[src/rtl/serial_uart_bridge_if.sv]
// Processor-side serial port of the UART bridge: RX FIFO head/valid, TX FIFO ready,
// and the processor's write data with its read/write strobes.
interface serial_uart_bridge_if;
    logic [7:0] serial_in;
    logic       serial_valid_in;
    logic       serial_ready_in;
    logic [7:0] serial_out;
    logic       serial_rden_out;
    logic       serial_wren_out;

    modport master (
        input  serial_in, serial_valid_in, serial_ready_in,
        output serial_out, serial_rden_out, serial_wren_out
    );

    modport slave (
        output serial_in, serial_valid_in, serial_ready_in,
        input  serial_out, serial_rden_out, serial_wren_out
    );
endinterface

[src/rtl/serial_uart_bridge.sv]
// UART bridge: 8N1 receiver and transmitter, each buffered by a show-ahead byte FIFO,
// exposed to the processor through serial_uart_bridge_if.
module serial_uart_bridge_fifo #(
    parameter int FIFO_AW = 4
) (
    input  logic       clock,
    input  logic       reset,
    input  logic       push,
    input  logic [7:0] wdata,
    input  logic       pop,
    output logic [7:0] rdata,
    output logic       empty,
    output logic       full
);
    localparam int DEPTH = 1 << FIFO_AW;

    logic [7:0]         mem [DEPTH];
    logic [FIFO_AW-1:0] wr_ptr;
    logic [FIFO_AW-1:0] rd_ptr;
    logic [FIFO_AW:0]   count;
    logic               push_ok;
    logic               pop_ok;

    assign empty   = (count == '0);
    assign full    = (count == (FIFO_AW+1)'(DEPTH));
    assign push_ok = push && !full;
    assign pop_ok  = pop && !empty;
    // Empty FIFO presents zero rather than a stale memory word.
    assign rdata   = empty ? 8'h00 : mem[rd_ptr];

    always_ff @(posedge clock) begin
        if (reset) begin
            wr_ptr <= '0;
            rd_ptr <= '0;
            count  <= '0;
        end else begin
            if (push_ok) wr_ptr <= wr_ptr + 1'b1;
            if (pop_ok)  rd_ptr <= rd_ptr + 1'b1;
            case ({push_ok, pop_ok})
                2'b10:   count <= count + 1'b1;
                2'b01:   count <= count - 1'b1;
                default: count <= count;
            endcase
        end
    end

    always_ff @(posedge clock) begin
        if (push_ok) mem[wr_ptr] <= wdata;
    end
endmodule

module serial_uart_bridge #(
    parameter int CLKS_PER_BIT = 434,
    parameter int FIFO_AW      = 4
) (
    input  logic                 clock,
    input  logic                 reset,
    serial_uart_bridge_if.slave  bus,
    input  logic                 uart_rx,
    output logic                 uart_tx,
    input  logic                 err_clear,
    output logic                 rx_overrun,
    output logic                 rx_frame_err,
    output logic                 tx_busy
);
    localparam int            CW        = $clog2(CLKS_PER_BIT);
    localparam logic [CW-1:0] BIT_LAST  = CW'(CLKS_PER_BIT - 1);
    localparam logic [CW-1:0] HALF_LAST = CW'(CLKS_PER_BIT / 2 - 1);

    typedef enum logic [1:0] {RX_IDLE, RX_START, RX_DATA, RX_STOP} rx_state_t;
    typedef enum logic [1:0] {TX_IDLE, TX_START, TX_DATA, TX_STOP} tx_state_t;

    rx_state_t     rx_state, rx_state_n;
    logic          rx_meta, rx_sync;
    logic [CW-1:0] rx_cnt, rx_cnt_n;
    logic [2:0]    rx_bit, rx_bit_n;
    logic [7:0]    rx_shift, rx_shift_n;
    logic          rx_push, overrun_set, frame_set;
    logic          rx_empty, rx_full;

    tx_state_t     tx_state, tx_state_n;
    logic [CW-1:0] tx_cnt, tx_cnt_n;
    logic [2:0]    tx_bit, tx_bit_n;
    logic [7:0]    tx_shift, tx_shift_n;
    logic          tx_line, tx_line_n;
    logic          tx_pop;
    logic [7:0]    tx_head;
    logic          tx_empty, tx_full;

    serial_uart_bridge_fifo #(.FIFO_AW(FIFO_AW)) rx_fifo (
        .clock (clock),
        .reset (reset),
        .push  (rx_push),
        .wdata (rx_shift),
        .pop   (bus.serial_rden_out),
        .rdata (bus.serial_in),
        .empty (rx_empty),
        .full  (rx_full)
    );

    serial_uart_bridge_fifo #(.FIFO_AW(FIFO_AW)) tx_fifo (
        .clock (clock),
        .reset (reset),
        .push  (bus.serial_wren_out),
        .wdata (bus.serial_out),
        .pop   (tx_pop),
        .rdata (tx_head),
        .empty (tx_empty),
        .full  (tx_full)
    );

    assign bus.serial_valid_in = !rx_empty;
    assign bus.serial_ready_in = !tx_full;
    assign uart_tx             = tx_line;
    assign tx_busy             = (tx_state != TX_IDLE) || !tx_empty;

    always_ff @(posedge clock) begin
        if (reset) begin
            rx_meta  <= 1'b1;
            rx_sync  <= 1'b1;
            rx_state <= RX_IDLE;
            rx_cnt   <= '0;
            rx_bit   <= '0;
        end else begin
            rx_meta  <= uart_rx;
            rx_sync  <= rx_meta;
            rx_state <= rx_state_n;
            rx_cnt   <= rx_cnt_n;
            rx_bit   <= rx_bit_n;
        end
        rx_shift <= rx_shift_n;
    end

    always_comb begin
        rx_state_n  = rx_state;
        rx_cnt_n    = rx_cnt + 1'b1;
        rx_bit_n    = rx_bit;
        rx_shift_n  = rx_shift;
        rx_push     = 1'b0;
        overrun_set = 1'b0;
        frame_set   = 1'b0;
        case (rx_state)
            RX_IDLE: begin
                rx_cnt_n = '0;
                rx_bit_n = '0;
                if (!rx_sync) rx_state_n = RX_START;
            end
            RX_START: begin
                // A start bit that is no longer low at its midpoint is treated as noise.
                if (rx_cnt == HALF_LAST) begin
                    rx_cnt_n   = '0;
                    rx_state_n = rx_sync ? RX_IDLE : RX_DATA;
                end
            end
            RX_DATA: begin
                if (rx_cnt == BIT_LAST) begin
                    rx_cnt_n   = '0;
                    rx_shift_n = {rx_sync, rx_shift[7:1]};
                    rx_bit_n   = rx_bit + 3'd1;
                    if (rx_bit == 3'd7) rx_state_n = RX_STOP;
                end
            end
            RX_STOP: begin
                if (rx_cnt == BIT_LAST) begin
                    rx_cnt_n   = '0;
                    rx_state_n = RX_IDLE;
                    if (!rx_sync)     frame_set   = 1'b1;
                    else if (rx_full) overrun_set = 1'b1;
                    else              rx_push     = 1'b1;
                end
            end
            default: rx_state_n = RX_IDLE;
        endcase
    end

    // Error flags are set-dominant over err_clear.
    always_ff @(posedge clock) begin
        if (reset) begin
            rx_overrun   <= 1'b0;
            rx_frame_err <= 1'b0;
        end else begin
            if (overrun_set)    rx_overrun <= 1'b1;
            else if (err_clear) rx_overrun <= 1'b0;
            if (frame_set)      rx_frame_err <= 1'b1;
            else if (err_clear) rx_frame_err <= 1'b0;
        end
    end

    always_ff @(posedge clock) begin
        if (reset) begin
            tx_state <= TX_IDLE;
            tx_cnt   <= '0;
            tx_bit   <= '0;
            tx_line  <= 1'b1;
        end else begin
            tx_state <= tx_state_n;
            tx_cnt   <= tx_cnt_n;
            tx_bit   <= tx_bit_n;
            tx_line  <= tx_line_n;
        end
        tx_shift <= tx_shift_n;
    end

    always_comb begin
        tx_state_n = tx_state;
        tx_cnt_n   = tx_cnt + 1'b1;
        tx_bit_n   = tx_bit;
        tx_shift_n = tx_shift;
        tx_pop     = 1'b0;
        case (tx_state)
            TX_IDLE: begin
                tx_cnt_n = '0;
                tx_bit_n = '0;
                if (!tx_empty) begin
                    tx_pop     = 1'b1;
                    tx_shift_n = tx_head;
                    tx_state_n = TX_START;
                end
            end
            TX_START: begin
                if (tx_cnt == BIT_LAST) begin
                    tx_cnt_n   = '0;
                    tx_state_n = TX_DATA;
                end
            end
            TX_DATA: begin
                if (tx_cnt == BIT_LAST) begin
                    tx_cnt_n   = '0;
                    tx_bit_n   = tx_bit + 3'd1;
                    tx_shift_n = {1'b1, tx_shift[7:1]};
                    if (tx_bit == 3'd7) tx_state_n = TX_STOP;
                end
            end
            TX_STOP: begin
                if (tx_cnt == BIT_LAST) begin
                    tx_cnt_n   = '0;
                    tx_state_n = TX_IDLE;
                end
            end
            default: tx_state_n = TX_IDLE;
        endcase
        // The pin is registered from the next state so it never glitches on decode.
        if (tx_state_n == TX_START)     tx_line_n = 1'b0;
        else if (tx_state_n == TX_DATA) tx_line_n = tx_shift_n[0];
        else                            tx_line_n = 1'b1;
    end
endmodule
[src/flat_wrapper.sv]
// flat-port wrapper written by rule: the top's interface ports become plain ports
module serial_uart_bridge_flat 
#(
    parameter int CLKS_PER_BIT = 434,
    parameter int FIFO_AW      = 4
)
  (clock, reset, uart_rx, uart_tx, err_clear, rx_overrun, rx_frame_err, tx_busy, bus_serial_in, bus_serial_valid_in, bus_serial_ready_in, bus_serial_out, bus_serial_rden_out, bus_serial_wren_out);
  serial_uart_bridge_if bus_i ();
  input  logic clock;
  input  logic reset;
  input  logic uart_rx;
  output logic uart_tx;
  input  logic err_clear;
  output logic rx_overrun;
  output logic rx_frame_err;
  output logic tx_busy;
  output wire logic [$bits(bus_i.serial_in)-1:0] bus_serial_in;
  output wire logic [$bits(bus_i.serial_valid_in)-1:0] bus_serial_valid_in;
  output wire logic [$bits(bus_i.serial_ready_in)-1:0] bus_serial_ready_in;
  input wire logic [$bits(bus_i.serial_out)-1:0] bus_serial_out;
  input wire logic [$bits(bus_i.serial_rden_out)-1:0] bus_serial_rden_out;
  input wire logic [$bits(bus_i.serial_wren_out)-1:0] bus_serial_wren_out;
  assign bus_serial_in = bus_i.serial_in;
  assign bus_serial_valid_in = bus_i.serial_valid_in;
  assign bus_serial_ready_in = bus_i.serial_ready_in;
  assign bus_i.serial_out = bus_serial_out;
  assign bus_i.serial_rden_out = bus_serial_rden_out;
  assign bus_i.serial_wren_out = bus_serial_wren_out;
  serial_uart_bridge #(.CLKS_PER_BIT(CLKS_PER_BIT), .FIFO_AW(FIFO_AW)) u_core (.clock(clock), .reset(reset), .bus(bus_i), .uart_rx(uart_rx), .uart_tx(uart_tx), .err_clear(err_clear), .rx_overrun(rx_overrun), .rx_frame_err(rx_frame_err), .tx_busy(tx_busy));
endmodule
[config.mk]
export PLATFORM = asap7
export DESIGN_NAME = serial_uart_bridge_flat
export DESIGN_NICKNAME = d
export VERILOG_FILES = /design/src/rtl/serial_uart_bridge_if.sv /design/src/rtl/serial_uart_bridge.sv /design/src/flat_wrapper.sv
export SDC_FILE = /design/constraint.sdc
export NUM_CORES = 1
export LEC_CHECK = 0
export ABC_AREA = 1
export BUFFER_PORTS_ARGS = -buffer_cell BUFx3_ASAP7_75t_R
export CORE_ASPECT_RATIO = 0.9
export CORE_UTILIZATION = 60
export CORNER = BC
export CTS_CLUSTER_SIZE = 8
export DETAILED_ROUTE_END_ITERATION = 12
export GPL_ROUTABILITY_DRIVEN = 0
export PLACE_DENSITY_LB_ADDON = 0.15
export SLEW_MARGIN = 20
export SYNTH_ARGS = -nofsm -noshare
export SYNTH_HDL_FRONTEND = slang
export SYNTH_HIERARCHICAL = 1
export SYNTH_MINIMUM_KEEP_SIZE = 0
export SYNTH_SLANG_ARGS = --single-unit
[constraint.sdc]
# times in ps, capacitances in fF
create_clock -name clock -period 655 [get_ports clock]
set_clock_uncertainty 15 [all_clocks]
set_input_delay 98.25 -clock clock [delete_from_list [all_inputs] [get_ports clock]]
set_output_delay 98.25 -clock clock [all_outputs]
set_load 10 [all_outputs]
[asap7_excerpts/config.mk]
# From asap7/config.mk (excerpt)
# A value set with ?= is a default, which the design's own settings replace.
export DONT_USE_CELLS          = *x1p*_ASAP7* *xp*_ASAP7*
export DONT_USE_CELLS          += SDF* ICG*
export MIN_ROUTING_LAYER       ?= M2
export MIN_CLK_ROUTING_LAYER   ?= M4
export MAX_ROUTING_LAYER       ?= M7
[asap7_excerpts/tech.lef]
# From asap7/lef/asap7_tech_1x_201209.lef (excerpt)
LAYER M1
  TYPE ROUTING ;
  DIRECTION VERTICAL ;
  PITCH 0.036 ;
  WIDTH 0.018 ;
END M1
LAYER M2
  TYPE ROUTING ;
  DIRECTION HORIZONTAL ;
  WIDTH 0.018 ;
  PITCH 0.045 0.036 ;
END M2
LAYER M3
  TYPE ROUTING ;
  DIRECTION VERTICAL ;
  PITCH 0.036 ;
  WIDTH 0.018 ;
END M3
LAYER M4
  TYPE ROUTING ;
  DIRECTION HORIZONTAL ;
  PITCH 0.048 ;
  WIDTH 0.024 ;
END M4
LAYER M5
  TYPE ROUTING ;
  DIRECTION VERTICAL ;
  PITCH 0.048 ;
  WIDTH 0.024 ;
END M5
LAYER M6
  TYPE ROUTING ;
  DIRECTION HORIZONTAL ;
  PITCH 0.064 ;
  WIDTH 0.032 ;
END M6
LAYER M7
  TYPE ROUTING ;
  DIRECTION VERTICAL ;
  PITCH 0.064 ;
  WIDTH 0.032 ;
  TYPE ROUTING ;
  DIRECTION VERTICAL ;
END M7
# From asap7/lef/asap7sc7p5t_28_R_1x_220121a.lef (excerpt)
SITE asap7sc7p5t
  CLASS CORE ;
  SIZE 0.054 BY 0.270 ;
END asap7sc7p5t
[asap7_excerpts/setRC.tcl]
# From asap7/setRC.tcl (excerpt)
# kohm/um and fF/um, for estimates until the routed wires are extracted.
set_layer_rc -layer M2 -resistance 4.62311E-02 -capacitance 1.84542E-01
set_layer_rc -layer M3 -resistance 3.63251E-02 -capacitance 1.53955E-01
set_layer_rc -layer M4 -resistance 2.03083E-02 -capacitance 1.89434E-01
set_layer_rc -layer M5 -resistance 1.93005E-02 -capacitance 1.71593E-01
set_layer_rc -layer M6 -resistance 1.18619E-02 -capacitance 1.76146E-01
set_layer_rc -layer M7 -resistance 1.25311E-02 -capacitance 1.47030E-01
set_wire_rc -signal -resistance 3.23151E-02 -capacitance 1.73323E-01
set_wire_rc -clock -resistance 5.13971E-02 -capacitance 1.44549E-01
[asap7_excerpts/cells.lib]
/* An excerpt, not the whole library; the values are those that the flow read. It holds, for a
   selection of cell families, the type with the most instances after synthesis of run 1. It also
   covers part of the worst setup path after synthesis of run 1. Some of that path's arcs have their
   delay table, with only the index points near the path's slews and loads. Of an arc's conditions,
   only those that set its delay on the path are kept. The other tables are samples, cut to their
   first index points. Units and nominal conditions, the same in each file, are given once. Other
   cells, attributes and tables are omitted. */
/* asap7/lib/NLDM/asap7sc7p5t_AO_RVT_FF_nldm_211120.lib.gz */
library (asap7sc7p5t_AO_RVT_FF_nldm_211120) {
  delay_model : table_lookup;
  capacitive_load_unit (1,ff);
  leakage_power_unit : "1pW";
  time_unit : "1ps";
  voltage_unit : "1V";
  nom_temperature : 0;
  nom_voltage : 0.77;
  operating_conditions (PVT_0P77V_0C) {
    process : 1;
    temperature : 0;
    voltage : 0.77;
  }
  cell (AOI21x1_ASAP7_75t_R) {
    area : 0.11664;
    leakage_power () {
      value : 80.7926;
    }
    pin (Y) {
      direction : output;
      function : "(!A1 * !B) + (!A2 * !B)";
    }
    pin (A1) {
      direction : input;
      capacitance : 1.23979;
      rise_capacitance : 1.22328;
      fall_capacitance : 1.23979;
    }
    pin (A2) {
      direction : input;
      capacitance : 1.08977;
      rise_capacitance : 1.08884;
      fall_capacitance : 1.08977;
    }
    pin (B) {
      direction : input;
      capacitance : 1.24162;
      rise_capacitance : 1.24162;
      fall_capacitance : 1.23913;
    }
  }
}
/* asap7/lib/NLDM/asap7sc7p5t_INVBUF_RVT_FF_nldm_220122.lib.gz */
library (asap7sc7p5t_INVBUF_RVT_FF_nldm_211120) {
  lu_table_template (delay_template_7x7_x1) {
    variable_1 : input_net_transition;
    variable_2 : total_output_net_capacitance;
  }
  cell (INVx1_ASAP7_75t_R) {
    area : 0.04374;
    leakage_power () {
      value : 32.6162;
    }
    pin (Y) {
      direction : output;
      function : "!A";
    }
    pin (A) {
      direction : input;
      capacitance : 0.683716;
      rise_capacitance : 0.683678;
      fall_capacitance : 0.683716;
    }
  }
  cell (INVx2_ASAP7_75t_R) {
    area : 0.05832;
    pin (Y) {
      direction : output;
      function : "!A";
      timing () {
        related_pin : "A";
        timing_sense : negative_unate;
        timing_type : combinational;
        cell_rise (delay_template_7x7_x1) {
          index_1 ("40, 80, 160");
          index_2 ("2.88, 5.76, 11.52");
          values ( \
            "14.9511, 21.1601, 30.3434", \
            "20.1642, 28.4331, 40.8575", \
            "27.3995, 38.5863, 55.3843" \
          );
        }
      }
    }
    pin (A) {
      direction : input;
      capacitance : 1.32045;
      rise_capacitance : 1.31949;
      fall_capacitance : 1.32045;
    }
  }
}
/* asap7/lib/NLDM/asap7sc7p5t_OA_RVT_FF_nldm_211120.lib.gz */
library (asap7sc7p5t_OA_RVT_FF_nldm_211120) {
  lu_table_template (delay_template_7x7_x1) {
    variable_1 : input_net_transition;
    variable_2 : total_output_net_capacitance;
  }
  cell (OA21x2_ASAP7_75t_R) {
    area : 0.10206;
    pin (Y) {
      direction : output;
      function : "(A1 * B) + (A2 * B)";
      timing () {
        related_pin : "B";
        timing_sense : positive_unate;
        timing_type : combinational;
        when : "(A1 * A2)";
        cell_fall (delay_template_7x7_x1) {
          index_1 ("5, 10");
          index_2 ("1.44, 2.88");
          values ( \
            "12.4677, 14.5516", \
            "14.1352, 16.1933" \
          );
        }
      }
    }
    pin (A1) {
      direction : input;
      capacitance : 0.618357;
      rise_capacitance : 0.61012;
      fall_capacitance : 0.618357;
    }
    pin (A2) {
      direction : input;
      capacitance : 0.64849;
      rise_capacitance : 0.64849;
      fall_capacitance : 0.648421;
    }
    pin (B) {
      direction : input;
      capacitance : 0.636321;
      rise_capacitance : 0.636321;
      fall_capacitance : 0.629252;
    }
  }
}
/* asap7/lib/NLDM/asap7sc7p5t_SIMPLE_RVT_FF_nldm_211120.lib.gz */
library (asap7sc7p5t_SIMPLE_RVT_FF_nldm_250407) {
  lu_table_template (delay_template_7x7) {
    variable_1 : input_net_transition;
    variable_2 : total_output_net_capacitance;
  }
  power_lut_template (power_template_7x7) {
    variable_1 : input_transition_time;
    variable_2 : total_output_net_capacitance;
  }
  cell (AND2x2_ASAP7_75t_R) {
    area : 0.08748;
    pin (Y) {
      direction : output;
      function : "(A * B)";
      timing () {
        related_pin : "B";
        timing_sense : positive_unate;
        timing_type : combinational;
        cell_fall (delay_template_7x7) {
          index_1 ("20, 40");
          index_2 ("1.44, 2.88");
          values ( \
            "18.7696, 20.9977", \
            "23.5796, 25.9486" \
          );
        }
      }
    }
    pin (A) {
      direction : input;
      capacitance : 0.565527;
      rise_capacitance : 0.565527;
      fall_capacitance : 0.554236;
    }
    pin (B) {
      direction : input;
      capacitance : 0.577011;
      rise_capacitance : 0.576139;
      fall_capacitance : 0.577011;
    }
  }
  cell (NAND2x1_ASAP7_75t_R) {
    area : 0.08748;
    pin (Y) {
      direction : output;
      function : "(!A) + (!B)";
      timing () {
        related_pin : "A";
        timing_sense : negative_unate;
        timing_type : combinational;
        cell_fall (delay_template_7x7) {
          index_1 ("10, 20");
          index_2 ("0.72, 1.44");
          values ( \
            "6.52672, 8.19198", \
            "7.63134, 9.55224" \
          );
        }
      }
    }
    pin (A) {
      direction : input;
      capacitance : 1.07898;
      rise_capacitance : 1.07898;
      fall_capacitance : 1.04531;
    }
    pin (B) {
      direction : input;
      capacitance : 1.08055;
      rise_capacitance : 1.07894;
      fall_capacitance : 1.08055;
    }
  }
  cell (NOR2x1_ASAP7_75t_R) {
    area : 0.08748;
    cell_leakage_power : 45.8729;
    leakage_power () {
      value : 45.8729;
    }
    pin (Y) {
      direction : output;
      function : "(!A * !B)";
      timing () {
        related_pin : "B";
        timing_sense : negative_unate;
        timing_type : combinational;
        cell_rise (delay_template_7x7) {
          index_1 ("5, 10, 20, 40");
          index_2 ("0.72, 1.44, 2.88, 5.76");
          values ( \
            "5.97304, 7.93538, 11.7201, 19.1487", \
            "7.35075, 9.4301, 13.2457, 20.7021", \
            "9.11875, 11.9025, 16.3684, 23.8618", \
            "11.4874, 15.1058, 20.9371, 30.0901" \
          );
        }
      }
      internal_power () {
        related_pin : "B";
        rise_power (power_template_7x7) {
          index_1 ("5, 10, 20");
          index_2 ("0.72, 1.44, 2.88");
          values ( \
            "0.582777, 0.596245, 0.607077", \
            "0.567803, 0.578972, 0.593691", \
            "0.565157, 0.570824, 0.580211" \
          );
        }
      }
    }
    pin (A) {
      direction : input;
      capacitance : 1.08944;
      rise_capacitance : 1.05275;
      fall_capacitance : 1.08944;
    }
    pin (B) {
      direction : input;
      capacitance : 1.10419;
      rise_capacitance : 1.10419;
      fall_capacitance : 1.10223;
    }
  }
  cell (XNOR2x2_ASAP7_75t_R) {
    area : 0.16038;
    pin (Y) {
      direction : output;
      function : "(A * B) + (!A * !B)";
      timing () {
        related_pin : "B";
        timing_sense : non_unate;
        timing_type : combinational;
        cell_rise (delay_template_7x7) {
          index_1 ("20, 40, 80");
          index_2 ("1.44, 2.88");
          values ( \
            "24.3823, 26.647", \
            "27.984, 30.251", \
            "33.1852, 35.4639" \
          );
        }
      }
    }
    pin (A) {
      direction : input;
      capacitance : 1.08224;
      rise_capacitance : 1.07583;
      fall_capacitance : 1.08224;
    }
    pin (B) {
      direction : input;
      capacitance : 1.01434;
      rise_capacitance : 1.01434;
      fall_capacitance : 0.918217;
    }
  }
}
/* asap7/lib/NLDM/asap7sc7p5t_SEQ_RVT_FF_nldm_220123.lib */
library (asap7sc7p5t_SEQ_RVT_FF_nldm_220123) {
  power_lut_template (passive_power_template_7x1) {
    variable_1 : input_transition_time;
  }
  cell (DFFHQNx1_ASAP7_75t_R) {
    area : 0.2916;
    leakage_power () {
      value : 150.698;
    }
    pin (QN) {
      direction : output;
      function : "IQN";
    }
    pin (CLK) {
      direction : input;
      capacitance : 0.52201;
      rise_capacitance : 0.517449;
      fall_capacitance : 0.52201;
      internal_power () {
        when : "(!D * !QN)";
        fall_power (passive_power_template_7x1) {
          index_1 ("5, 10, 20");
          values ( \
            "0.729938, 0.724046, 0.718802" \
          );
        }
      }
    }
    pin (D) {
      direction : input;
      capacitance : 0.62135;
      rise_capacitance : 0.62135;
      fall_capacitance : 0.619256;
    }
    ff (IQN,IQNN) {
      clocked_on : "CLK";
      next_state : "!D";
    }
  }
}
Word level (Yosys, flattened, before mapping)

Memories as Yosys holds them, arrays and structs flattened. A register that Yosys moved wholly into a read port is not among the register bits.
Index checks and enable logic that the tools add are counted.

Add/sub/neg operators: 12
Multiply operators: 0
Divide/modulo/power cells: 0
Order comparisons: 0
Equal/unequal tests: 26
Shifts and indexed selects: 0
Mux-type cells: 54
Bitwise operators: 0
Reduce and logical (&&, ||, !) cells: 27

Operators with widths:

| kind                                                | number |
|---|---|
| two-way mux 9 bit                                   | 3 |
| one-hot mux 9 bit (3 select lines)                  | 1 |
| two-way mux 8 bit                                   | 3 |
| two-way mux 1 bit                                   | 22 |
| two-way mux 2 bit                                   | 11 |
| one-hot mux 5 bit (2 select lines)                  | 2 |
| adder 9 x 1 -> 9 bit, second input constant         | 2 |
| equality test 9 bit, second input constant          | 2 |
| one-hot mux 9 bit (2 select lines)                  | 1 |
| adder 4 x 1 -> 4 bit, second input constant         | 4 |
| two-way mux 4 bit                                   | 4 |
| one-hot mux 2 bit (4 select lines)                  | 2 |
| one-hot mux 8 bit (2 select lines)                  | 1 |
| equality test 2 bit, second input constant          | 7 |
| nonzero test 2 bit                                  | 7 |
| one-hot mux 3 bit (2 select lines)                  | 2 |
| adder 5 x 1 -> 5 bit, second input constant         | 2 |
| equality test 2 x 1 -> 1 bit, second input constant | 5 |
| equality test 5 bit, second input constant          | 2 |
| logical NOT 5 bit                                   | 2 |
| != test 2 x 1 -> 1 bit, second input constant       | 5 |
| subtractor 5 x 1 -> 5 bit, second input constant    | 2 |
| equality test 9 x 8 -> 1 bit, second input constant | 1 |
| adder 3 x 1 -> 3 bit, second input constant         | 2 |
| other kinds (12)                                    | 24 |

Flip-flop bits (word level): 75
Bits in latches: 0
RAM bits: 256
ROM bits: 0
Bits of input ports: 14
Output and inout bits: 14
Word-level logic and storage cells: 141
Memories kept: 2

Memory list:

| memory             | words | width | rd ports | clocked after memory_dff | write ports | RTL line                 | text |
|---|---|---|---|---|---|---|---|
| u_core.rx_fifo.mem | 16    | 8     | 1        | 1                        | 1           | serial_uart_bridge.sv:17 | `logic [7:0] mem [DEPTH];` |
| u_core.tx_fifo.mem | 16    | 8     | 1        | 1                        | 1           | serial_uart_bridge.sv:17 |  |

Longest topological paths before layout

Gate-level depths: netlist of run 1.

Word-level depth: 8
Gate-level depth with buffers: 16
Depth with buffers taken out: 16

Cells and area by module

The synthesis of run 1 kept the hierarchy.

By module, submodules not included:

| module                  | instances | cells an instance | area an instance (um2) | sequential area each (um2) |
|---|---|---|---|---|
| serial_uart_bridge_fifo | 2         | 1014              | 122.939                | 42.282 |
| serial_uart_bridge      | 1         | 291               | 35.473                 | 14.288 |

Least setup slack after synthesis of run 1

No wires, ideal clock.

Path type: reg-to-reg
Start: register u_core.tx_fifo.count[3]
End: register u_core.tx_fifo.count[3]
Library setup time: 15.3 ps
Data arrival time: 347.9 ps
Data required time: 624.7 ps
Slack: 276.8 ps
Cell stages (with the launch flop): 16
Path buffers: 1
Clock period less this slack: 378.2 ps
Path through: DFFHQNx1 -> AND2x2 -> NAND2x1 -> NOR2x1 -> INVx2 -> AND3x1 -> BUFx3 -> OAI21x1 -> NOR2x1 -> FAx1 -> INVx1 -> FAx1 -> XNOR2x2 -> NAND2x1 -> OA21x2 -> NOR2x1

Cells in the longest elaborated chain, start to end: 6
Elaborated cells on any way between the ends: 14
Those cells by class: add/sub (2); eq/ne (3); mux (3); reduce/logical (6)

RTL lines:

| element                                                                         | RTL line                  | text |
|---|---|---|
| start, declared                                                                 | serial_uart_bridge.sv:20  | `logic [FIFO_AW:0] count;` |
| start signal, assigned                                                          | serial_uart_bridge.sv:40  | `2'b10: count <= count + 1'b1;` |
| start signal, assigned                                                          | serial_uart_bridge.sv:41  | `2'b01: count <= count - 1'b1;` |
| start signal, assigned                                                          | serial_uart_bridge.sv:42  | `default: count <= count;` |
| logical NOT 5 bit *                                                             | serial_uart_bridge.sv:24  | `assign empty = (count == '0);` |
| named net u_core.tx_empty                                                       | serial_uart_bridge.sv:88  | `logic tx_empty, tx_full;` |
| two-way mux 1 bit *                                                             | serial_uart_bridge.sv:214 | `if (!tx_empty) begin` |
| two-way mux 1 bit *                                                             | serial_uart_bridge.sv:210 | `case (tx_state)` |
| named net u_core.tx_pop                                                         | serial_uart_bridge.sv:86  | `logic tx_pop;` |
| logical AND 1 bit *                                                             | serial_uart_bridge.sv:27  | `assign pop_ok = pop && !empty;` |
| equality test 2 x 1 -> 1 bit / equality test 2 bit (equally long branches)      | serial_uart_bridge.sv:39  | `case ({push_ok, pop_ok})` |
| one-hot mux 5 bit (2 select lines) / nonzero test 2 bit (equally long branches) | -                         |  |

Mark *: on every way through the listed nets, which the timed path passes. The rest lies on a longest branch.
A chain may end at the register's enable or synchronous reset.

Use of the excerpt's cells after synthesis of run 1

Cells by type:

| cell type                     | number | total area (um2) |
|---|---|---|
| NOR2x1                        | 576    | 50.388 |
| AOI21x1                       | 414    | 48.289 |
| INVx1                         | 347    | 15.178 |
| DFFHQNx1                      | 339    | 98.852 |
| NAND2x1                       | 47     | 4.112 |
| AND2x2                        | 21     | 1.837 |
| OA21x2                        | 17     | 1.735 |
| XNOR2x2                       | 5      | 0.802 |
| INVx2                         | 5      | 0.292 |
| types not in the excerpt (27) | 548    | 59.865 |
| total                         | 2319   | 281.350 |

Slew, load and delay along the worst setup path after synthesis of run 1

No wires, ideal clock.

Path type: reg-to-reg
Launch clock arrival: 0.0 ps

Arc by arc:

| cell type | pins    | edge in and out | input slew (ps) | load capacitance (fF) | cell delay (ps) |
|---|---|---|---|---|---|
| DFFHQNx1  | CLK->QN | rise->fall      | 0.0             | 5.96                  | 49.4 |
| AND2x2    | B->Y    | fall->fall      | 39.1            | 1.05                  | 22.7 |
| NAND2x1   | A->Y    | fall->rise      | 7.4             | 3.29                  | 15.5 |
| NOR2x1    | B->Y    | rise->fall      | 24.7            | 12.28                 | 39.2 |
| INVx2     | A->Y    | fall->rise      | 65.5            | 5.55                  | 25.3 |
| AND3x1    | A->Y    | rise->rise      | 31.2            | 0.69                  | 21.7 |
| BUFx3     | A->Y    | rise->rise      | 9.4             | 4.55                  | 16.3 |
| OAI21x1   | B->Y    | rise->fall      | 12.3            | 6.06                  | 19.5 |
| NOR2x1    | B->Y    | fall->rise      | 32.6            | 4.70                  | 24.6 |
| FAx1      | A->CON  | rise->fall      | 34.9            | 2.04                  | 22.4 |
| INVx1     | A->Y    | fall->rise      | 32.6            | 3.29                  | 20.7 |
| FAx1      | B->CON  | rise->fall      | 26.8            | 0.92                  | 18.8 |
| XNOR2x2   | B->Y    | fall->rise      | 23.3            | 1.73                  | 25.4 |
| NAND2x1   | A->Y    | rise->fall      | 10.3            | 0.63                  | 6.4 |
| OA21x2    | B->Y    | fall->fall      | 9.8             | 1.10                  | 13.6 |
| NOR2x1    | B->Y    | fall->rise      | 7.9             | 0.62                  | 6.5 |

Data arrival time: 347.9 ps
Data required time: 624.7 ps
Slack: 276.8 ps

==> results of run 1 <==
## power groups by stage
stage          registers [mW]  logic, mW  clock network (mW)
6_report                 1.02      0.935                1.03
4_1_cts                  1.02      0.931                1.03
3_3_place_gp             1.04      0.918                   0
2_1_floorplan            1.00      0.868                   0
3_5_place_dp             1.04      0.928                   0
5_1_grt                  1.03      0.974                1.06
## synthesized netlist by cell type
cell type	count	share of area [%]
NOR2x1	576	18
AOI21x1	414	17
INVx1	347	5.4
DFFHQNx1	339	35
OAI21x1	169	7.0
AO21x1	109	3.4
BUFx2	73	1.9
NAND2x1	47	1.5
NAND2x2	36	1.9
AND3x1	32	0.99
AND2x2	21	0.65
BUFx4f	20	0.83
BUFx3	19	0.59
OA21x2	17	0.62
BUFx6f	15	0.78
NOR2x2	12	0.62
BUFx10	8	0.58
BUFx4	8	0.29
AO221x1	7	0.36
XOR2x2	7	0.40
BUFx5	6	0.25
INVx2	5	0.10
NOR3x1	5	0.29
XNOR2x2	5	0.29
FAx1	4	0.29
OR2x2	4	0.12
AND4x2	2	0.083
AOI211x1	2	0.12
OR3x1	2	0.062
OR5x1	2	0.083
AND2x4	1	0.052
AO21x2	1	0.036
BUFx12f	1	0.093
NAND3x1	1	0.057
NOR3x2	1	0.10
OR4x1	1	0.036
## cells by family after synthesis
group / count (synthesis) / synth area share, %
DFF: 339 / 35.1
buffers and inverters: 502 / 10.8
adders and majority gates: 4 / 0.290
AOI/OAI and AO/OA: 719 / 28.7
xor gates and xnor gates: 12 / 0.684
and+or+nand+nor: 743 / 24.4
## path summary, 6_finish.rpt
check                                                     startpoint                              endpoint  slack [ps]
worst max-delay path                                            flop                      bus_serial_in[4]         164
worst min-delay path                       u_core/rx_meta$_SDFF_PP1_             u_core/rx_sync$_SDFF_PP1_          16
worst max register to register  u_core/tx_fifo/count[3]$_SDFFE_PP0P_  u_core/tx_fifo/count[3]$_SDFFE_PP0P_         254
worst min register to register             u_core/rx_meta$_SDFF_PP1_             u_core/rx_sync$_SDFF_PP1_          16
## metal layers
metal  global-route usage, %  wire [um]  vias up
M4                      2.05        443       97
M6                         0          0        0
M2                      30.8       2340     9809
M3                      20.8       2340      819
M7                         0          0        -
M1                         -          -     7120
M5                      2.17        104        0
## final cells by class
cell class | instances | area (um2)
fillers | 2440 | 171
multi-input cells | 1478 | 152
flip-flops and latches | 339 | 98.9
clock buffers | 52 | 15.6
inverters | 352 | 15.5
well taps | 150 | 4.37
repair buffers | 42 | 3.79
clock inverters | 2 | 0.292
## flip-flops by register name, summed over array words and instances, names as in the netlist, 2 cells and up, named ones only
register	flops
u_core/tx_bit	3
u_core/rx_shift	8
u_core/tx_shift	8
u_core/rx_cnt	9
u_core/tx_fifo/wr_ptr	4
u_core/rx_fifo/wr_ptr	4
u_core/rx_fifo/rd_ptr	4
u_core/rx_bit	3
u_core/tx_fifo/mem	128
u_core/tx_state	2
u_core/tx_cnt	9
u_core/rx_fifo/count	5
u_core/tx_fifo/rd_ptr	4
u_core/rx_state	2
u_core/rx_fifo/mem	128
u_core/tx_fifo/count	5
## stage by stage
step | std cells | power, mW | util (%) | hold slack [ps]
floorplan | 2319 | 1.87 | - | 15.4
CTS | 2415 | 2.98 | 63.0 | 15.9
global placement | 2361 | 1.96 | 59.5 | 15.5
finish | 2415 | 2.98 | 63.0 | 15.6
detailed placement | 2361 | 1.97 | 59.5 | 15.6
global route | 2415 | 3.06 | 63.0 | 16.3
## cell usage in the layout (no fill, tap or decap), types with 4 or more instances in the layout
master and count:
OAI21x1 169, AND2x2 21, OR2x2 4, INVx1 345
AND3x1 32, XOR2x2 7, NOR2x1 576, NOR2x2 12
BUFx8 5, BUFx3 40, BUFx16f 44, AO221x1 7
FAx1 4, DFFHQNx1 337, OA21x2 17, INVx2 5
AOI21x1 414, NAND2x1 47, AO21x1 109, NAND2x2 36
XNOR2x2 5, NOR3x1 5
==> flow_summary.toml, run 1 <==
[setup_path]
rr_worst_depth = 14
path_depth = 8
cp_max_fo = 75
slowest_stage = "INVx3"
cp_top_family = "buffers and inverters"
cp.arrival_ps = 378
worstSetupPathType = "reg2out"
critPathCaptureType = "primary output"
crit_path_cell_trace = "INVx3, BUFx6f, OAI21x1, AO21x1, AOI21x1, OAI21x1, AOI21x1, BUFx3"
cp-start-kind = "flop"
cpPeakStageDelay_ps = 66
path_buf_inv = 3
critPathRequiredTime_ps = 542

[synthesis]
synth-seq-cells = 339
yosys_warnings = 35
synth.distinct_cells = 36
syn_area_per_cell_um2 = 0.121
synthesis.instances = 2319
netlist_area_um2 = 281
syn-num-nets = 2337
seq_area_frac_synth_pct = 35.1

[timing]
setup_ws_ps = 164
setup_violations = 0
tns_ps = 0
slew_viol_final = 0
maxSlewHeadroom_pct = 23.5
layout_min_cycle_time_ps = 491
fmax_mhz = 2040
final-hold-violation-count = 0
tightest_slew_ps = 245
rsz0062_at_grt = "false"
timing.final.crit_share_pct = 74.9

[clock_tree]
ctsHoldBuffers = 0
root_buffer = "BUFx8"
clock_latency_ps = 75
htree_levels = 2
cts_tree = "built"
clockBufferDepth = 3
cts_num_sinks = 339
cts_resized = 0
cts_setup_buffers = 0
cts.clk_slew.worst_paths_ps = 8
cts_made_buffers = 48

[routing]
postRouteAntennaNets = 0
drt_iter0_drc = 267
avgViaCountPerCell = 7.39
dr_total_vias = 17800
routedWlPerCell_um = 2.16
drt_pass1_iterations = 4
drt-total-wl_um = 5230
drc = 0

[die]
start_util_pct = 61.0
top_level_ports = 28
die_w_um = 24.8
coreArea_um2 = 461
dieArea_um2 = 560
std_cell_rows = 75
chipHeight_um = 22.5

[power_and_ir_drop]
switching_share_pct = 33.7
combinationalPowerShare_pct = 31.4
seq_power_share_pct = 34.2
clockPowerShare_pct = 34.4
irDropWorstVdd_mv = 2.91
leakage_nw = 177
p_sw_mw = 1.00
powerDensity_mw_per_mm2 = 10300
internal_power_mw = 1.98

[placed_design]
post-dp-hpwl_um = 3450
numPortBuffers = 27
post-place-ws_ps = 251
postPlaceCellArea_um2 = 275

[global_route]
grt_max_degree = 79
grt_overflow = 0
grt_pass1_vias = 16300
grt_pass1_wl_um = 8320
grt_usage_pct = 11.4

[min_path]
hold_class = "reg2reg"
holdPathStages = 1

[outcome]
outcome = "finished clean"

[cells_and_area]
num_antenna_cells = 0
final_nets = 2279
area_growth_pct = 3.27
drive_gt1_share_pct = 9.36
fin_area_um2 = 291

[job]
drv_cap = 0
(Power assumes the default switching activity.)
==> run 2, diff against run 1 <==
- clock period: 655 -> 490 ps (I/O delays scaled with it)
==> run 2 against run 1 <==
Utilization up 0.58 points. Critical endpoint is now bus_serial_in[5]. Design area up 0.92%. Largest cell class unchanged. Largest power group unchanged. Die area unchanged. Final cell count up 0.99%. Highest routed layer unchanged. Power up 34%. Combinational power up 35%. Flip-flop and latch count unchanged.
==> flow_summary.toml, run 2 (synthesis results as in run 1) <==
[outcome]
outcome = "finished clean"

[clock_tree]
clockBufferDepth = 3
ctsHoldBuffers = 4
cts_made_buffers = 48
cts_resized = 0
htree_levels = 2
clock_latency_ps = 76
cts.clk_slew.worst_paths_ps = 8
cts_setup_buffers = 0
root_buffer = "BUFx8"
cts_tree = "built"
cts_num_sinks = 339

[placed_design]
post-dp-hpwl_um = 3440
post-place-ws_ps = 86.4
numPortBuffers = 27

[die]
dieArea_um2 = 560
chipHeight_um = 22.5
die_w_um = 24.8
coreArea_um2 = 461
std_cell_rows = 75
top_level_ports = 28
start_util_pct = 61.0

[setup_path]
critPathRequiredTime_ps = 402
rr_worst_depth = 14
r2r-start = "u_core/tx_fifo/count[3]$_SDFFE_PP0P_"
cp.arrival_ps = 367
ff2ff_setup_slack_ps = 88
cp-start-kind = "flop"
cp_max_fo = 46
critPathCaptureType = "primary output"
worstSetupPathType = "reg2out"
r2r_end = "u_core/tx_fifo/count[3]$_SDFFE_PP0P_"

[timing]
layout_min_cycle_time_ps = 456
tns_ps = 0
setup_ws_ps = 34.3
timing.final.crit_share_pct = 93.0
rsz0062_at_grt = "false"
maxSlewHeadroom_pct = 34.3
tightest_slew_ps = 210
setup_violations = 0
final-hold-violation-count = 0
fmax_mhz = 2190
slew_viol_final = 0

[routing]
drc = 0
avgViaCountPerCell = 7.38
drt_pass1_iterations = 4
postRouteAntennaNets = 0
dr_total_vias = 18000
topRoutingLayerUsed = "M5"
wl_m4_um = 475
wl_m3_um = 2390
drt_iter0_drc = 297
routedWlPerCell_um = 2.14
drt-total-wl_um = 5210
routedLengthm2_um = 2250

[cells_and_area]
final_common_cell = "NOR2x1"
drive_gt1_share_pct = 10.3
final_nets = 2303
final_cell_mix = "NOR2x1 (576), AOI21x1 (414), INVx1 (345)"
reg_top3 = "u_core/rx_fifo/mem x128, u_core/tx_fifo/mem x128"
area_growth_pct = 4.22
num_antenna_cells = 0

[power_and_ir_drop]
leakage_nw = 179
irDropWorstVdd_mv = 3.76
powerDensity_mw_per_mm2 = 13600

[global_route]
grt_max_degree = 59
grt_pass1_vias = 16800
grt_usage_pct = 11.4
grt_overflow = 0
grt_pass1_wl_um = 8380

[min_path]
hold_path_end = "u_core/rx_meta$_SDFF_PP1_"
hold_class = "in2reg"
hp-start = "uart_rx"
holdPathStages = 3

[job]
drv_cap = 0
[run 2: cell types whose count changed in the layout (fill, tap and decap cells not counted)]
cell,previous run,this run
BUFx16f,44,43
BUFx2,2,6
BUFx3,40,55
BUFx6f,2,7
CKINVDCx12,0,1
CKINVDCx16,0,1
INVx8,2,1
[run 2: cell type report]
cell class              count  area (um2)
clock buffers              51        15.3
repair buffers             66        6.12
fillers                  2456         168
well taps                 150        4.37
inverters                 352        15.5
multi-input cells        1478         152
clock inverters             3       0.962
flip-flops and latches    339        98.9
[run 2: stage by stage]
step           hold slack (ps)  utilization (%)  total power [mW]  cells  area, um2
4_1_cts                   5.47             63.5              3.99   2439        293
3_3_place_gp              15.6             60.0              2.62   2381        277
2_1_floorplan             15.4                -              2.50   2319        281
3_5_place_dp              16.3             60.0              2.63   2381        277
6_report                  8.09             63.5              3.99   2439        293
5_1_grt                   4.66             63.5              4.10   2439        293
[run 2: worst max path at each step]
stage                                         startpoint                              endpoint
detailed placement  u_core/tx_fifo/count[3]$_SDFFE_PP0P_  u_core/tx_fifo/count[3]$_SDFFE_PP0P_
floorplan           u_core/tx_fifo/count[3]$_SDFFE_PP0P_  u_core/tx_fifo/count[3]$_SDFFE_PP0P_
global placement    u_core/tx_fifo/count[3]$_SDFFE_PP0P_  u_core/tx_fifo/count[3]$_SDFFE_PP0P_
CTS                                                 flop                      bus_serial_in[2]
finish                                              flop                      bus_serial_in[5]
global route                                        flop                      bus_serial_in[5]
[run 2: worst max-delay path: stages, from the launching register on]
cell and delay [ps]:
DFFHQNx1 61, INVx3 43, BUFx6f 34, AO21x1 33, AO21x1 18, AOI21x1 12
OAI21x1 11, AOI21x1 12, BUFx3 25
[run 2: routing by layer]
layer | GRT usage [%] | vias to the layer above
M6 | 0 | 0
M4 | 2.54 | 94
M7 | 0 | -
M5 | 1.80 | 0
M3 | 21.4 | 836
M2 | 30.2 | 9914
M1 | - | 7168
[run 2: where the power goes]
part	leakage, nW	internal [mW]	switching, mW	total, mW
combinational	109	0.475	0.781	1.26
sequential	54.9	1.26	0.0967	1.35
clock	15.9	0.894	0.483	1.38
==> run 3, diff against run 2 <==
- CAP_MARGIN: unset -> 40
- RECOVER_POWER: unset -> 25
==> run 3 against run 2 <==
Routed wire length shrank 1.0%. Utilization grew 0.10 points. Flip-flop and latch count is the same. Hold slack improved by 0.66 ps. Critical path depth did not move. Clock power about the same. First-iteration DRC count up 21%. Sequential share of layout area decreased by 0.054 points. Worst setup slack improved by 17 ps. Global-route usage fell by 0.11 points. Non-clock buffer count grew 3. Maximum frequency grew 3.9%. Critical endpoint is now bus_serial_in[4]. Largest cell class unchanged. Largest power group unchanged. Highest routed layer unchanged.
==> flow_summary.toml, run 3 (synthesis results as in run 1) <==
[outcome]
outcome = "finished clean"

[timing]
final-hold-violation-count = 0
layout_min_cycle_time_ps = 438
maxSlewHeadroom_pct = 16.3
tns_ps = 0
slew_viol_final = 0
timing.final.crit_share_pct = 89.5
setup_violations = 0
tightest_slew_ps = 268
whs_ps = 8.75
rsz0062_at_grt = "false"
fmax_mhz = 2280

[clock_tree]
htree_levels = 2
root_buffer = "BUFx8"
cts.clk_slew.worst_paths_ps = 8
cts_tree = "built"
clock_latency_ps = 76
cts_num_sinks = 339
cts_resized = 0
cts_made_buffers = 48
clockBufferDepth = 3

[die]
top_level_ports = 28
start_util_pct = 61.0
chipHeight_um = 22.5
std_cell_rows = 75
coreArea_um2 = 461
die_w_um = 24.8
dieArea_um2 = 560

[cells_and_area]
final_nets = 2306
final_common_cell = "NOR2x1"
drive_gt1_share_pct = 9.82
reg_top3 = "u_core/rx_fifo/mem x128, u_core/tx_fifo/mem x128"
num_antenna_cells = 0
final_cell_mix = "NOR2x1 (579), AOI21x1 (414), INVx1 (347)"
area_growth_pct = 4.39

[setup_path]
cp.arrival_ps = 350
path_buf_inv = 3
r2r-start = "u_core/tx_fifo/count[3]$_SDFFE_PP0P_"
crit_path_cell_trace = "INVx3, BUFx6f, AOI21x1, OAI21x1, AOI21x1, OAI21x1, AOI21x1, BUFx3"
cp_max_fo = 47
slowest_stage = "DFFHQNx1"
cpPeakStageDelay_ps = 61
critPathRequiredTime_ps = 402
worstSetupPathType = "reg2out"
crit_top_cell = "AOI21x1"
critPathCaptureType = "primary output"
cp-start-kind = "flop"
cp_top_family = "buffers and inverters"

[global_route]
grt_overflow = 0
grt_pass1_vias = 16600
grt_usage_pct = 11.3
grt_max_degree = 48
grt_pass1_wl_um = 8310

[power_and_ir_drop]
internal_power_mw = 2.63
leakage_nw = 180
irDropWorstVdd_mv = 4.61
combinationalPowerShare_pct = 31.4
clockPowerShare_pct = 34.6
p_sw_mw = 1.35
switching_share_pct = 34.0
powerDensity_mw_per_mm2 = 13600
seq_power_share_pct = 34.0

[job]
drv_cap = 0

[routing]
drc = 0
avgViaCountPerCell = 7.39
dr_total_vias = 18100
drt-total-wl_um = 5160
drt_iter0_drc = 360
postRouteAntennaNets = 0
routedWlPerCell_um = 2.11
drt_pass1_iterations = 4

[placed_design]
post-dp-hpwl_um = 3450
numPortBuffers = 27

[min_path]
hold_class = "in2reg"
hp-start = "uart_rx"
==> run 3: area by class of cell <==
cell class	instances	area [um2]
clock buffers	51	15.3
clock inverters	3	0.962
fillers	2383	168
inverters	352	15.5
multi-input cells	1478	151
flip-flops and latches	339	98.9
well taps	150	4.37
repair buffers	69	7.28
==> run 3: power groups by stage <==
| stage | Combinational [mW] | Clock (mW) | Sequential, mW |
|---|---|---|---|
| 3_5_place_dp | 1.25 | 0 | 1.38 |
| 6_report | 1.25 | 1.38 | 1.35 |
| 3_3_place_gp | 1.24 | 0 | 1.38 |
| 2_1_floorplan | 1.16 | 0 | 1.34 |
| 5_1_grt | 1.31 | 1.43 | 1.36 |
| 4_1_cts | 1.26 | 1.39 | 1.35 |
==> run 3: tightest hold or removal path, stage by stage <==
cell	delay [ps]
BUFx2	10
BUFx3	11
OR2x2	14
==> run 3: metrics by stage <==
step / cells / setup WS, ps / instance area (um2) / power [mW] / utilization (%)
finish: 2442 / 51.6 / 294 / 3.98 / 63.6
global route: 2442 / 40.3 / 294 / 4.09 / 63.6
CTS: 2439 / 54.4 / 293 / 4.00 / 63.6
detailed placement: 2382 / 87.2 / 277 / 2.63 / 60.0
global placement: 2381 / 93.3 / 277 / 2.62 / 60.0
floorplan: 2319 / 112 / 281 / 2.50 / -
==> run 3: per-layer routing <==
metal  wire, um  vias up  global-route usage [%]
M7            0        -                       0
M6            0        0                       0
M5          104        0                    1.89
M4          450       98                    2.18
M3         2340      813                    21.1
M2         2260     9973                    30.3
M1            -     7174                       -
==> run 3: final timing paths <==
check                                              end  slack [ps]  cells after the start
setup / recovery                      bus_serial_in[4]          52                      8
hold / removal               u_core/rx_meta$_SDFF_PP1_           9                      3
hold reg to reg              u_core/rx_sync$_SDFF_PP1_          16                      1
setup reg to reg  u_core/tx_fifo/count[3]$_SDFFE_PP0P_          77                     14
==> run 3: timing repair <==
action | CTS | global route
endpoints found under the setup margin | 0 | 0
setup buffers | 0 | 0
endpoints found under the hold margin | 5 | 0
hold buffers | 3 | 0
